## src/rtl/cpu_defs.sv

```systemverilog
// Shared definitions for the data-memory port arbiter: read-return owner codes,
// the byte-enable pattern that marks a read, and the arbiter's local enums.
package cpu_defs;

  localparam logic [1:0] RD_NONE     = 2'd0;
  localparam logic [1:0] RD_CPU      = 2'd1;
  localparam logic [1:0] RD_DEV      = 2'd2;
  localparam logic [3:0] BYTEEN_READ = 4'b0000;

  typedef enum logic [1:0] {
    OWN_NONE = RD_NONE,
    OWN_CPU  = RD_CPU,
    OWN_DEV  = RD_DEV
  } rd_owner_t;

  typedef enum logic [1:0] {
    ISS_IDLE,
    ISS_CPU,
    ISS_DEV
  } issue_t;

endpackage

```

## src/rtl/dm_port_arbiter.sv

```systemverilog
// Shares the single data-memory port between the CPU M stage and one device
// requester; CPU has fixed priority, bounded by a device starvation counter.
module dm_port_arbiter
  import cpu_defs::*;
#(
  parameter int ADDR_W     = 32,
  parameter int STARVE_MAX = 4
) (
  input  logic              clk,
  input  logic              reset_n,
  input  logic              cpu_req,
  input  logic              cpu_we,
  input  logic [ADDR_W-1:0] cpu_addr,
  input  logic [31:0]       cpu_wdata,
  input  logic [3:0]        cpu_byteen,
  input  logic              cpu_cancel,
  output logic              cpu_stall,
  output logic              cpu_rvalid,
  output logic [31:0]       cpu_rdata,
  input  logic              dev_req,
  input  logic              dev_we,
  input  logic [ADDR_W-1:0] dev_addr,
  input  logic [31:0]       dev_wdata,
  input  logic [3:0]        dev_byteen,
  output logic              dev_gnt,
  output logic              dev_rvalid,
  output logic [31:0]       dev_rdata,
  output logic              mem_en,
  output logic [3:0]        mem_byteen,
  output logic [ADDR_W-1:0] mem_addr,
  output logic [31:0]       mem_wdata,
  input  logic [31:0]       mem_rdata
);

  localparam logic [3:0] STARVE_LIM = 4'(STARVE_MAX);

  function automatic logic [ADDR_W-1:0] word_align(input logic [ADDR_W-1:0] a);
    return {a[ADDR_W-1:2], 2'b00};
  endfunction

  logic       cpu_live;
  issue_t     issue;
  logic [3:0] starve_cnt;
  rd_owner_t  rd_owner, rd_owner_nxt;
  logic [31:0] cpu_rdata_q, dev_rdata_q;

  assign cpu_live = cpu_req & ~cpu_cancel;

  // Issue decision; nothing issues while reset is asserted so outputs stay quiet.
  always_comb begin
    issue = ISS_IDLE;
    if (reset_n) begin
      if (dev_req && (!cpu_live || starve_cnt == STARVE_LIM))
        issue = ISS_DEV;
      else if (cpu_live)
        issue = ISS_CPU;
    end
  end

  assign cpu_stall = cpu_live & reset_n & (issue != ISS_CPU);
  assign dev_gnt   = (issue == ISS_DEV);

  always_comb begin
    mem_en     = 1'b0;
    mem_byteen = BYTEEN_READ;
    mem_addr   = '0;
    mem_wdata  = '0;
    unique case (issue)
      ISS_CPU: begin
        mem_en     = 1'b1;
        mem_byteen = cpu_we ? cpu_byteen : BYTEEN_READ;
        mem_addr   = word_align(cpu_addr);
        mem_wdata  = cpu_wdata;
      end
      ISS_DEV: begin
        mem_en     = 1'b1;
        mem_byteen = dev_we ? dev_byteen : BYTEEN_READ;
        mem_addr   = word_align(dev_addr);
        mem_wdata  = dev_wdata;
      end
      default: ;
    endcase
  end

  always_ff @(posedge clk or negedge reset_n) begin
    if (!reset_n)
      starve_cnt <= '0;
    else if (!dev_req || dev_gnt)
      starve_cnt <= '0;
    else if (starve_cnt != STARVE_LIM)
      starve_cnt <= starve_cnt + 4'd1;
  end

  // Read-return owner: remembers who issued a load so the next cycle's
  // mem_rdata is steered to the right requester.
  always_ff @(posedge clk or negedge reset_n) begin
    if (!reset_n) rd_owner <= OWN_NONE;
    else          rd_owner <= rd_owner_nxt;
  end

  always_comb begin
    rd_owner_nxt = OWN_NONE;
    if (issue == ISS_CPU && !cpu_we)
      rd_owner_nxt = OWN_CPU;
    else if (issue == ISS_DEV && !dev_we)
      rd_owner_nxt = OWN_DEV;
  end

  assign cpu_rvalid = (rd_owner == OWN_CPU);
  assign dev_rvalid = (rd_owner == OWN_DEV);

  always_ff @(posedge clk or negedge reset_n) begin
    if (!reset_n) begin
      cpu_rdata_q <= '0;
      dev_rdata_q <= '0;
    end else begin
      if (cpu_rvalid) cpu_rdata_q <= mem_rdata;
      if (dev_rvalid) dev_rdata_q <= mem_rdata;
    end
  end

  // Return data passes straight through in the return cycle, then holds.
  assign cpu_rdata = cpu_rvalid ? mem_rdata : cpu_rdata_q;
  assign dev_rdata = dev_rvalid ? mem_rdata : dev_rdata_q;

endmodule
```

## config.mk

```make
export PLATFORM = asap7
export DESIGN_NAME = dm_port_arbiter
export DESIGN_NICKNAME = d
export VERILOG_FILES = /design/src/rtl/cpu_defs.sv /design/src/rtl/dm_port_arbiter.sv
export SDC_FILE = /design/constraint.sdc
export NUM_CORES = 1
export LEC_CHECK = 0
export ABC_AREA = 1
export BUFFER_PORTS_ARGS = -buffer_cell BUFx2_ASAP7_75t_R
export CORE_ASPECT_RATIO = 0.5
export CORE_MARGIN = 2
export CORE_UTILIZATION = 39
export CORNER = TC
export DETAILED_ROUTE_END_ITERATION = 10
export GPL_TIMING_DRIVEN = 0
export MAX_ROUTING_LAYER = M5
export PLACE_DENSITY = 0.79
export SYNTH_ARGS = -nofsm -noshare
export SYNTH_HDL_FRONTEND = slang
export SYNTH_SLANG_ARGS = --single-unit
```

## constraint.sdc

```tcl
# times in ps, capacitances in fF
create_clock -name clk -period 440 [get_ports clk]
set_input_delay 88 -clock clk [delete_from_list [all_inputs] [get_ports clk]]
set_output_delay 88 -clock clk [all_outputs]
set_load 2 [all_outputs]
```

==> impl_metrics.env, run 1 <==
export IMPL_fin_skew_ps=3.81
export IMPL_report_final_slew_viol_count=0
export IMPL_grt_pass1_wl_mm=3.21
export IMPL_ir_drop_mv=2.00
export IMPL_fillers=943
export IMPL_grt_max_degree=78
export IMPL_ioPinCount=312
export IMPL_clock_sinks=70
export IMPL_criticalPathCategory="register to output port"
export IMPL_cts_made_buffers=9
export IMPL_drive_gt1_share_pct=47.8
export IMPL_yosys_area_share_xor_xnor_pct=0.450
export IMPL_syn_area_sq_um=71.3
export IMPL_drt_iter0_markers=135
export IMPL_post_route_period_util_pct=96.0
export IMPL_ys_seq_area_share_pct=37.2
export IMPL_p_leak_nw=75.2
export IMPL_yosys_area_share_simple_pct=48.0
export IMPL_internal_power_mw=0.369
export IMPL_rsz0062_at_grt="no"
export IMPL_hold_viol_final=0
export IMPL_nNetsFinal=1040
export IMPL_seqPwrFrac_pct=36.8
export IMPL_setup_viol=0
export IMPL_cellPowerDensity_mw_per_mm2=5850
export IMPL_first_pass_iters=4
export IMPL_num_antenna_cells=0
export IMPL_reg2reg_slack_ps=189
export IMPL_syn_inst=480
export IMPL_layout_min_cycle_time_ps=422
export IMPL_rows=34
export IMPL_synth_comb_area_leader="simple AND/OR/NAND/NOR gates"
export IMPL_clockRootBuffer="BUFx4"
export IMPL_antenna_left=0
export IMPL_routabilityCongestion=0.643
export IMPL_mostFrequentLayoutCells="BUFx2 (327), NAND2x1 (119), NOR2x1 (72)"
export IMPL_worstPathCellList="AND2x4, NAND2x2, AOI21x1, BUFx3, BUFx12f, BUFx12f, NAND3x2, NAND2x2, BUFx2"
export IMPL_max_freq_mhz=2370
export IMPL_final_seq_area_sq_um=26.5
export IMPL_cts_tree="done"
export IMPL_power_frac_clock_pct=20.7
export IMPL_start_util_pct=40.8
export IMPL_wl_mm=2.17
export IMPL_max_cap_violations=0
export IMPL_status="completed"
export IMPL_comb_power_share_pct=42.5
export IMPL_worstReg2RegStart="starve_cnt[2]"
export IMPL_yosysWarnings=1
export IMPL_portBuffers=305
export IMPL_m4_length_microns=281
export IMPL_die_h_microns=13.6
export IMPL_drc=0
export IMPL_multi_input_area_sq_um=40.7
export IMPL_arrival_ps=334
export IMPL_core_area_sq_um=175
export IMPL_grt_usage_pct=10.6
export IMPL_die_w_microns=23.1
export IMPL_vias=5757
export IMPL_layout_commonest_cell="BUFx2"
export IMPL_ys_ff_latch=70
export IMPL_areaGrowthSynthToFinish_pct=40.6
export IMPL_ys_types=25
export IMPL_syn_avg_cell_area_sq_um=0.149
export IMPL_clk_pin_slew_worst_paths_ps=23
export IMPL_p_sw_share_pct=37.1
export IMPL_slowest_delay_ps=79
export IMPL_start_kind="register"
export IMPL_grt_overflow=0
export IMPL_drt_m2_wl_microns=610
export IMPL_dp_hpwl_mm=1.87
export IMPL_slew_headroom_pct=65.5
export IMPL_holdCritPathClass="input pin to async pin"
export IMPL_synth_compound_area_share_pct=8.46
export IMPL_wire_per_inst_microns=2.31
export IMPL_cp_required_ps=352
export IMPL_ctsLongestPathBuffers=2
export IMPL_max_slew_worst_pin_slew_ps=110
export IMPL_die_area_sq_um=314
export IMPL_final_util_pct=57.3
export IMPL_rr_endpoint="rd_owner[0]"
export IMPL_grt_pass1_vias=5840
export IMPL_synthAdderAreaFrac_pct=0
export IMPL_wl_m3_microns=983
export IMPL_cts_htree_levels=3
export IMPL_final_setup_tns_ps=0
export IMPL_cp_slowest_cell="DFFASRHQNx1"
export IMPL_worstPathMaxFanout=10
export IMPL_insertion_delay_ps=62
export IMPL_r2r_cells=7
export IMPL_vias_per_cell=6.14
export IMPL_cp_end_kind="output port"
export IMPL_p_switching_mw=0.217
layout make-up:
type	count	area share [%]
clock inverter	5	0.392
inverter	7	0.320
clock buffer	11	1.19
tap	68	1.98
multi-input combinational	362	40.5
sequential	70	26.5
tie	72	3.14
buffer	38	3.71
timing repair buffer	305	22.3
Yosys cell counts:
cell,instances,share of area [%]
NOR2x1,72,8.8
BUFx12f,3,1.1
BUFx2,23,2.4
DFFASRHQNx1,70,37
AND3x4,1,0.29
NAND3x1,47,11
INVx1,6,0.37
AOI21x1,2,0.33
NAND2x2,20,4.1
INVx2,1,0.082
AND2x4,1,0.20
NOR2x2,1,0.20
TIELOx1,1,0.061
OAI21x1,1,0.16
AO21x1,65,8.0
BUFx6f,2,0.41
BUFx4f,2,0.33
BUFx3,8,0.98
NAND2x1,120,15
AND2x2,10,1.2
OR2x2,1,0.12
NAND3x2,19,7.8
BUFx4,1,0.14
TIEHIx1,1,0.061
XOR2x2,2,0.45
metal layers:
metal | global-route usage (%) | up-vias | share of wire (%)
M1 | - | 2210 | -
M2 | 13.4 | 2844 | 28
M3 | 16.0 | 472 | 45
M4 | 5.23 | 231 | 13
M5 | 5.76 | 0 | 14
M6 | - | 0 | 0
M7 | - | - | 0
flip-flops by register name (all words and copies together), names as in the netlist:
| register | count |
|---|---|
| cpu_rdata_q | 32 |
| dev_rdata_q | 32 |
| rd_owner | 2 |
| starve_cnt | 4 |
how the worst max path moves through the flow:
stage,startpoint,to,slack (ps)
6_report,starve_cnt[0],mem_wdata[19],18
5_1_grt,starve_cnt[2],mem_wdata[9],3
4_1_cts,starve_cnt[2],mem_wdata[15],17
3_5_place_dp,reset_n,mem_wdata[15],-113
3_3_place_gp,reset_n,mem_wdata[14],-109
2_1_floorplan,cpu_req,mem_wdata[10],109
stage by stage:
step / power [mW] / cell area [sq um] / hold slack, ps / worst slack, ps / instances
6_report: 0.586 / 100 / 31.7 / 17.7 / 938
5_1_grt: 0.609 / 100 / 29.2 / 2.82 / 938
4_1_cts: 0.591 / 100 / 37.8 / 16.8 / 938
3_5_place_dp: 0.472 / 98.6 / 74.1 / -113 / 923
3_3_place_gp: 0.468 / 98.6 / 73.8 / -109 / 923
2_1_floorplan: 0.365 / 74.4 / 66.8 / 109 / 550
critical path, delay by kind of cell (launching register included):
kind	cells	cell delay, ps
flops	1	79
compound gates	1	11
buf+inv	4	100
simple gates	4	74
what timing repair did:
item | in CTS | in global routing
endpoints found under the setup margin | 69 | 16
setup buffers | 0 | 0
hold buffers | 0 | 0
pin swaps | 0 | 0
gates resized for setup | 6 | 1
endpoints found under the hold margin | 0 | 0
power by group through the flow:
| stage | Clock, mW | Sequential, mW | Combinational [mW] |
|---|---|---|---|
| after global routing | 0.130 | 0.217 | 0.262 |
| after CTS | 0.123 | 0.216 | 0.252 |
| after global placement | 0 | 0.220 | 0.249 |
| final | 0.122 | 0.216 | 0.249 |
| after detailed placement | 0 | 0.220 | 0.251 |
| after floorplan | 0 | 0.219 | 0.147 |
cell families after synthesis:
| family | count (synthesis) |
|---|---|
| and+or+nand+nor | 292 |
| DFF | 70 |
| AOI/OAI and AO/OA | 68 |
| buffers and inverters | 46 |
| xor gates and xnor gates | 2 |
| other | 2 |
No activity file was read; power rests on OpenSTA's default activity.
==> run 2: changes to the inputs <==
Settings changed: PLACE_DENSITY 0.79 to 0.82, SETUP_SLACK_MARGIN set to 40.0.
Clock period 440 ps to 380 ps, I/O delays scaled along.
==> impl_metrics.env, run 2 (synthesis gave the netlist of run 1 again) <==
export IMPL_layout_min_cycle_time_ps=386
export IMPL_cts_tree="done"
export IMPL_layout_commonest_cell="BUFx2"
export IMPL_cts_htree_levels=3
export IMPL_rows=34
export IMPL_grt_pass1_wl_mm=3.60
export IMPL_mostFrequentLayoutCells="BUFx2 (189), BUFx3 (173), NAND2x1 (103)"
export IMPL_insertion_delay_ps=62
export IMPL_grt_usage_pct=12.0
export IMPL_nNetsFinal=1137
export IMPL_clk_pin_slew_worst_paths_ps=22
export IMPL_areaGrowthSynthToFinish_pct=70.2
export IMPL_whs_ps=9.08
export IMPL_final_seq_area_sq_um=26.5
export IMPL_r2r_cells=9
export IMPL_cellPowerDensity_mw_per_mm2=6820
export IMPL_drt_m2_wl_microns=707
export IMPL_setup_slack_ps=-6.14
export IMPL_wl_mm=2.50
export IMPL_m4_length_microns=305
export IMPL_portBuffers=305
export IMPL_clock_sinks=70
export IMPL_drt_iter0_markers=110
export IMPL_final_setup_tns_ps=-161
export IMPL_die_area_sq_um=314
export IMPL_cp_required_ps=304
export IMPL_vias=6358
export IMPL_status="finished with violations"
export IMPL_die_h_microns=13.6
export IMPL_top_regs="cpu_rdata_q x32, dev_rdata_q x32, starve_cnt x4"
export IMPL_final_area_sq_um=121
export IMPL_hold_viol_final=0
export IMPL_reg2reg_slack_ps=129
export IMPL_clockRootBuffer="BUFx4"
export IMPL_ir_drop_mv=2.63
export IMPL_wire_per_inst_microns=2.42
export IMPL_worstPathMaxFanout=8
export IMPL_num_antenna_cells=0
export IMPL_cts_hold_buf=0
export IMPL_start_util_pct=40.8
export IMPL_wl_m3_mm=1.20
export IMPL_ctsLongestPathBuffers=2
export IMPL_grt_overflow=0
export IMPL_cp_end_kind="output port"
export IMPL_holdCritPathClass="input pin to async pin"
export IMPL_dpl_cell_area_sq_um=98.6
export IMPL_arrival_ps=310
export IMPL_violations="negative setup slack"
export IMPL_max_slew_worst_pin_slew_ps=127
export IMPL_report_final_slew_viol_count=0
export IMPL_final_util_pct=69.4
export IMPL_grt_pass1_vias=6325
export IMPL_p_total_mw=0.828
export IMPL_first_pass_iters=4
export IMPL_fillers=772
export IMPL_post_route_period_util_pct=102
export IMPL_drc=0
export IMPL_slew_headroom_pct=60.2
export IMPL_routabilityCongestion=0.632
export IMPL_start_kind="register"
export IMPL_core_area_sq_um=175
export IMPL_fin_skew_ps=3.33
export IMPL_p_leak_nw=117
export IMPL_max_freq_mhz=2590
export IMPL_rr_endpoint="cpu_rdata_q[19]"
export IMPL_criticalPathCategory="register to output port"
export IMPL_grt_max_degree=72
export IMPL_worstReg2RegStart="rd_owner[1]"
export IMPL_multi_input_area_sq_um=44.7
export IMPL_rsz0062_at_grt="yes"
export IMPL_dp_hpwl_mm=1.88
export IMPL_antenna_left=0
export IMPL_setup_viol=49
export IMPL_vias_per_cell=6.14
export IMPL_cts_made_buffers=9
export IMPL_ioPinCount=312
export IMPL_max_cap_violations=0
export IMPL_drive_gt1_share_pct=60.1
export IMPL_die_w_microns=23.1
-- run 2: changes by cell type in the layout (fill, tap and decap cells not counted), moves of 21 or more --
cell,previous run,this run
BUFx12f,3,24
BUFx2,327,189
BUFx3,8,173
BUFx6f,2,44
NOR2x1,72,22
NOR2x2,1,51
-- run 2: routing by layer --
layer / vias up / global-route usage, % / part of all wire, %
M7: - / - / 0
M2: 3165 / 15.9 / 28
M5: 0 / 5.77 / 11
M1: 2404 / - / -
M6: 0 / - / 0
M3: 550 / 18.8 / 48
M4: 239 / 5.13 / 12
-- run 2: worst max-delay path by stage --
stage	startpoint	to	slack (ps)	depth (start not counted)
final	starve_cnt[3]	mem_wdata[11]	-6	10
after global routing	starve_cnt[0]	mem_addr[12]	-21	9
after CTS	starve_cnt[3]	mem_wdata[16]	-6	10
after detailed placement	reset_n	mem_wdata[16]	-152	9
after global placement	reset_n	mem_wdata[7]	-149	9
after floorplan	cpu_req	mem_wdata[10]	73	8
-- run 2: worst max-delay path: stages (launching register included) --
cell	delay, ps
DFFASRHQNx1	67
INVx2	15
NOR2x1	16
NAND2x2	16
AOI21x1	13
BUFx6f	24
BUFx12f	22
BUFx12f	23
NAND3x2	16
NAND2x2	12
BUFx6f	18
-- run 2: cell type report --
class	instances	area share (%)
Buffer	39	5.37
Clock buffer	12	1.24
Clock inverter	4	0.264
Inverter	7	0.276
Multi-Input combinational cell	362	36.8
Sequential cell	70	21.9
Tap cell	68	1.63
Tie cell	72	2.59
Timing Repair Buffer	401	29.9
-- run 2: timing repair --
action,in CTS,in global routing
gates resized for setup,322,26
setup buffers,50,32
endpoints found under the setup margin,128,133
gates cloned,13,1
pin swaps,35,10
-- run 2: per-stage QoR --
step / instances / setup slack [ps]
floorplan: 550 / 73.4
global placement: 923 / -149
detailed placement: 923 / -152
CTS: 1002 / -5.56
global route: 1035 / -21.0
finish: 1035 / -6.14
-- run 2: power breakdown --
part / total, mW / switching (mW) / internal, mW
logic: 0.408 / 0.179 / 0.229
clock network: 0.157 / 0.0792 / 0.0777
registers: 0.262 / 0.0321 / 0.230
==> run 3: changes to the inputs <==
Settings changed: CTS_BUF_LIST set to BUFx2_ASAP7_75t_R BUFx4_ASAP7_75t_R BUFx8_ASAP7_75t_R.
==> impl_metrics.env, run 3 (synthesis gave the netlist of run 1 again) <==
export IMPL_hold_viol_final=0
export IMPL_die_h_microns=13.6
export IMPL_place_ws_ps=-152
export IMPL_cts_htree_levels=3
export IMPL_cp_slowest_cell="BUFx3"
export IMPL_cellPowerDensity_mw_per_mm2=6670
export IMPL_grt_pass1_wl_mm=3.60
export IMPL_grt_pass1_vias=6322
export IMPL_core_area_sq_um=175
export IMPL_post_route_period_util_pct=103
export IMPL_insertion_delay_ps=62
export IMPL_layout_min_cycle_time_ps=391
export IMPL_max_slew_worst_pin_slew_ps=118
export IMPL_clock_sinks=70
export IMPL_final_util_pct=69.3
export IMPL_first_pass_iters=4
export IMPL_slew_headroom_pct=63.0
export IMPL_max_cap_violations=0
export IMPL_ctsLongestPathBuffers=2
export IMPL_nNetsFinal=1138
export IMPL_clk_pin_slew_worst_paths_ps=22
export IMPL_clockRootBuffer="BUFx4"
export IMPL_cp_end_kind="output port"
export IMPL_cts_hold_buf=0
export IMPL_setup_slack_ps=-11.5
export IMPL_vias_per_cell=6.15
export IMPL_worstPathMaxFanout=71
export IMPL_drive_gt1_share_pct=60.1
export IMPL_areaGrowthSynthToFinish_pct=69.9
export IMPL_wire_per_inst_microns=2.42
export IMPL_portBuffers=305
export IMPL_grt_max_degree=72
export IMPL_start_kind="input pin"
export IMPL_ioPinCount=312
export IMPL_placed_cells=923
export IMPL_holdCritPathClass="input pin to async pin"
export IMPL_p_total_mw=0.808
export IMPL_cp_required_ps=304
export IMPL_antenna_left=0
export IMPL_slowest_delay_ps=45
export IMPL_drc=0
export IMPL_ir_drop_mv=2.78
export IMPL_mostFrequentLayoutCells="BUFx2 (189), BUFx3 (174), NAND2x1 (103)"
export IMPL_max_freq_mhz=2550
export IMPL_routabilityCongestion=0.632
export IMPL_violations="negative setup slack"
export IMPL_grt_overflow=0
export IMPL_die_area_sq_um=314
export IMPL_fin_skew_ps=3.38
export IMPL_cp_common_cell="BUFx3"
export IMPL_p_leak_nw=117
export IMPL_num_antenna_cells=0
export IMPL_start_util_pct=40.8
export IMPL_arrival_ps=315
export IMPL_grt_usage_pct=12.0
export IMPL_status="finished with violations"
export IMPL_dp_hpwl_mm=1.88
export IMPL_worstPathCellList="BUFx10, BUFx3, NAND2x1, AOI21x1, BUFx3, BUFx6f, NAND2x2, NAND2x1, BUFx3"
export IMPL_die_w_microns=23.1
export IMPL_top_regs="cpu_rdata_q x32, dev_rdata_q x32, starve_cnt x4"
export IMPL_wl_mm=2.51
export IMPL_rsz0062_at_grt="yes"
export IMPL_report_final_slew_viol_count=0
export IMPL_final_setup_tns_ps=-529
export IMPL_layout_commonest_cell="BUFx2"
export IMPL_cts_made_buffers=9
export IMPL_setup_viol=67
export IMPL_cts_tree="done"
export IMPL_instances_no_fill=1036
export IMPL_criticalPathCategory="input pin to output port"
export IMPL_vias=6369
export IMPL_rows=34
export IMPL_drt_iter0_markers=106
-- run 3: path summary, 6_finish.rpt --
path | start | to | slack, ps | cells past startpoint
worst max-delay path | reset_n | mem_addr[3] | -11 | 9
worst min-delay path | reset_n | dev_rdata_q[29] | 10 | 1
worst min register to register | cpu_rdata_q[25] | cpu_rdata_q[25] | 74 | 2
worst max register to register | rd_owner[1] | cpu_rdata_q[19] | 128 | 9
min in group clk | dev_we | rd_owner[1] | 31 | 2
max in group asynchronous | reset_n | cpu_rdata_q[18] | 325 | 1
-- run 3: timing repair --
action | 4_1_cts | 5_1_grt
endpoints found under the setup margin | 128 | 133
gates cloned | 13 | 1
setup buffers | 50 | 33
resized for setup | 322 | 26
pin swaps | 35 | 10
-- run 3: critical path: cells and delay by family --
| family | cells | cell delay [ps] |
|---|---|---|
| buffers and inverters | 5 | 150 |
| AND/OR/NAND/NOR | 3 | 46 |
| AO/OA/AOI/OAI | 1 | 19 |
-- run 3: power by group --
part	switching, mW	internal, mW	leakage [nW]
logic	0.180	0.230	103
clock network	0.0790	0.0571	1.77
registers	0.0321	0.230	11.5
total	0.291	0.518	117
-- run 3: area by class of cell --
class / instances / area (sq um)
Fill cell: 778 / 53.8
Timing Repair Buffer: 402 / 36.4
Tie cell: 72 / 3.15
Tap cell: 68 / 1.98
Inverter: 7 / 0.335
Clock inverter: 6 / 0.437
Sequential cell: 70 / 26.5
Clock buffer: 10 / 1.09
Buffer: 39 / 6.52
Multi-Input combinational cell: 362 / 44.7
-- run 3: stage by stage --
step	hold WS [ps]	cell area (sq um)
floorplan	54.8	74.4
global placement	73.8	98.6
detailed placement	74.0	98.6
CTS	16.8	117
global route	12.3	121
finish	10.3	121
-- run 3: layer usage --
layer / track usage (%) / vias up / routed length (microns)
M1: - / 2407 / -
M2: 15.8 / 3190 / 714
M3: 18.8 / 531 / 1200
M4: 5.13 / 241 / 299
M5: 5.73 / 0 / 290
M6: - / 0 / 0
M7: - / - / 0
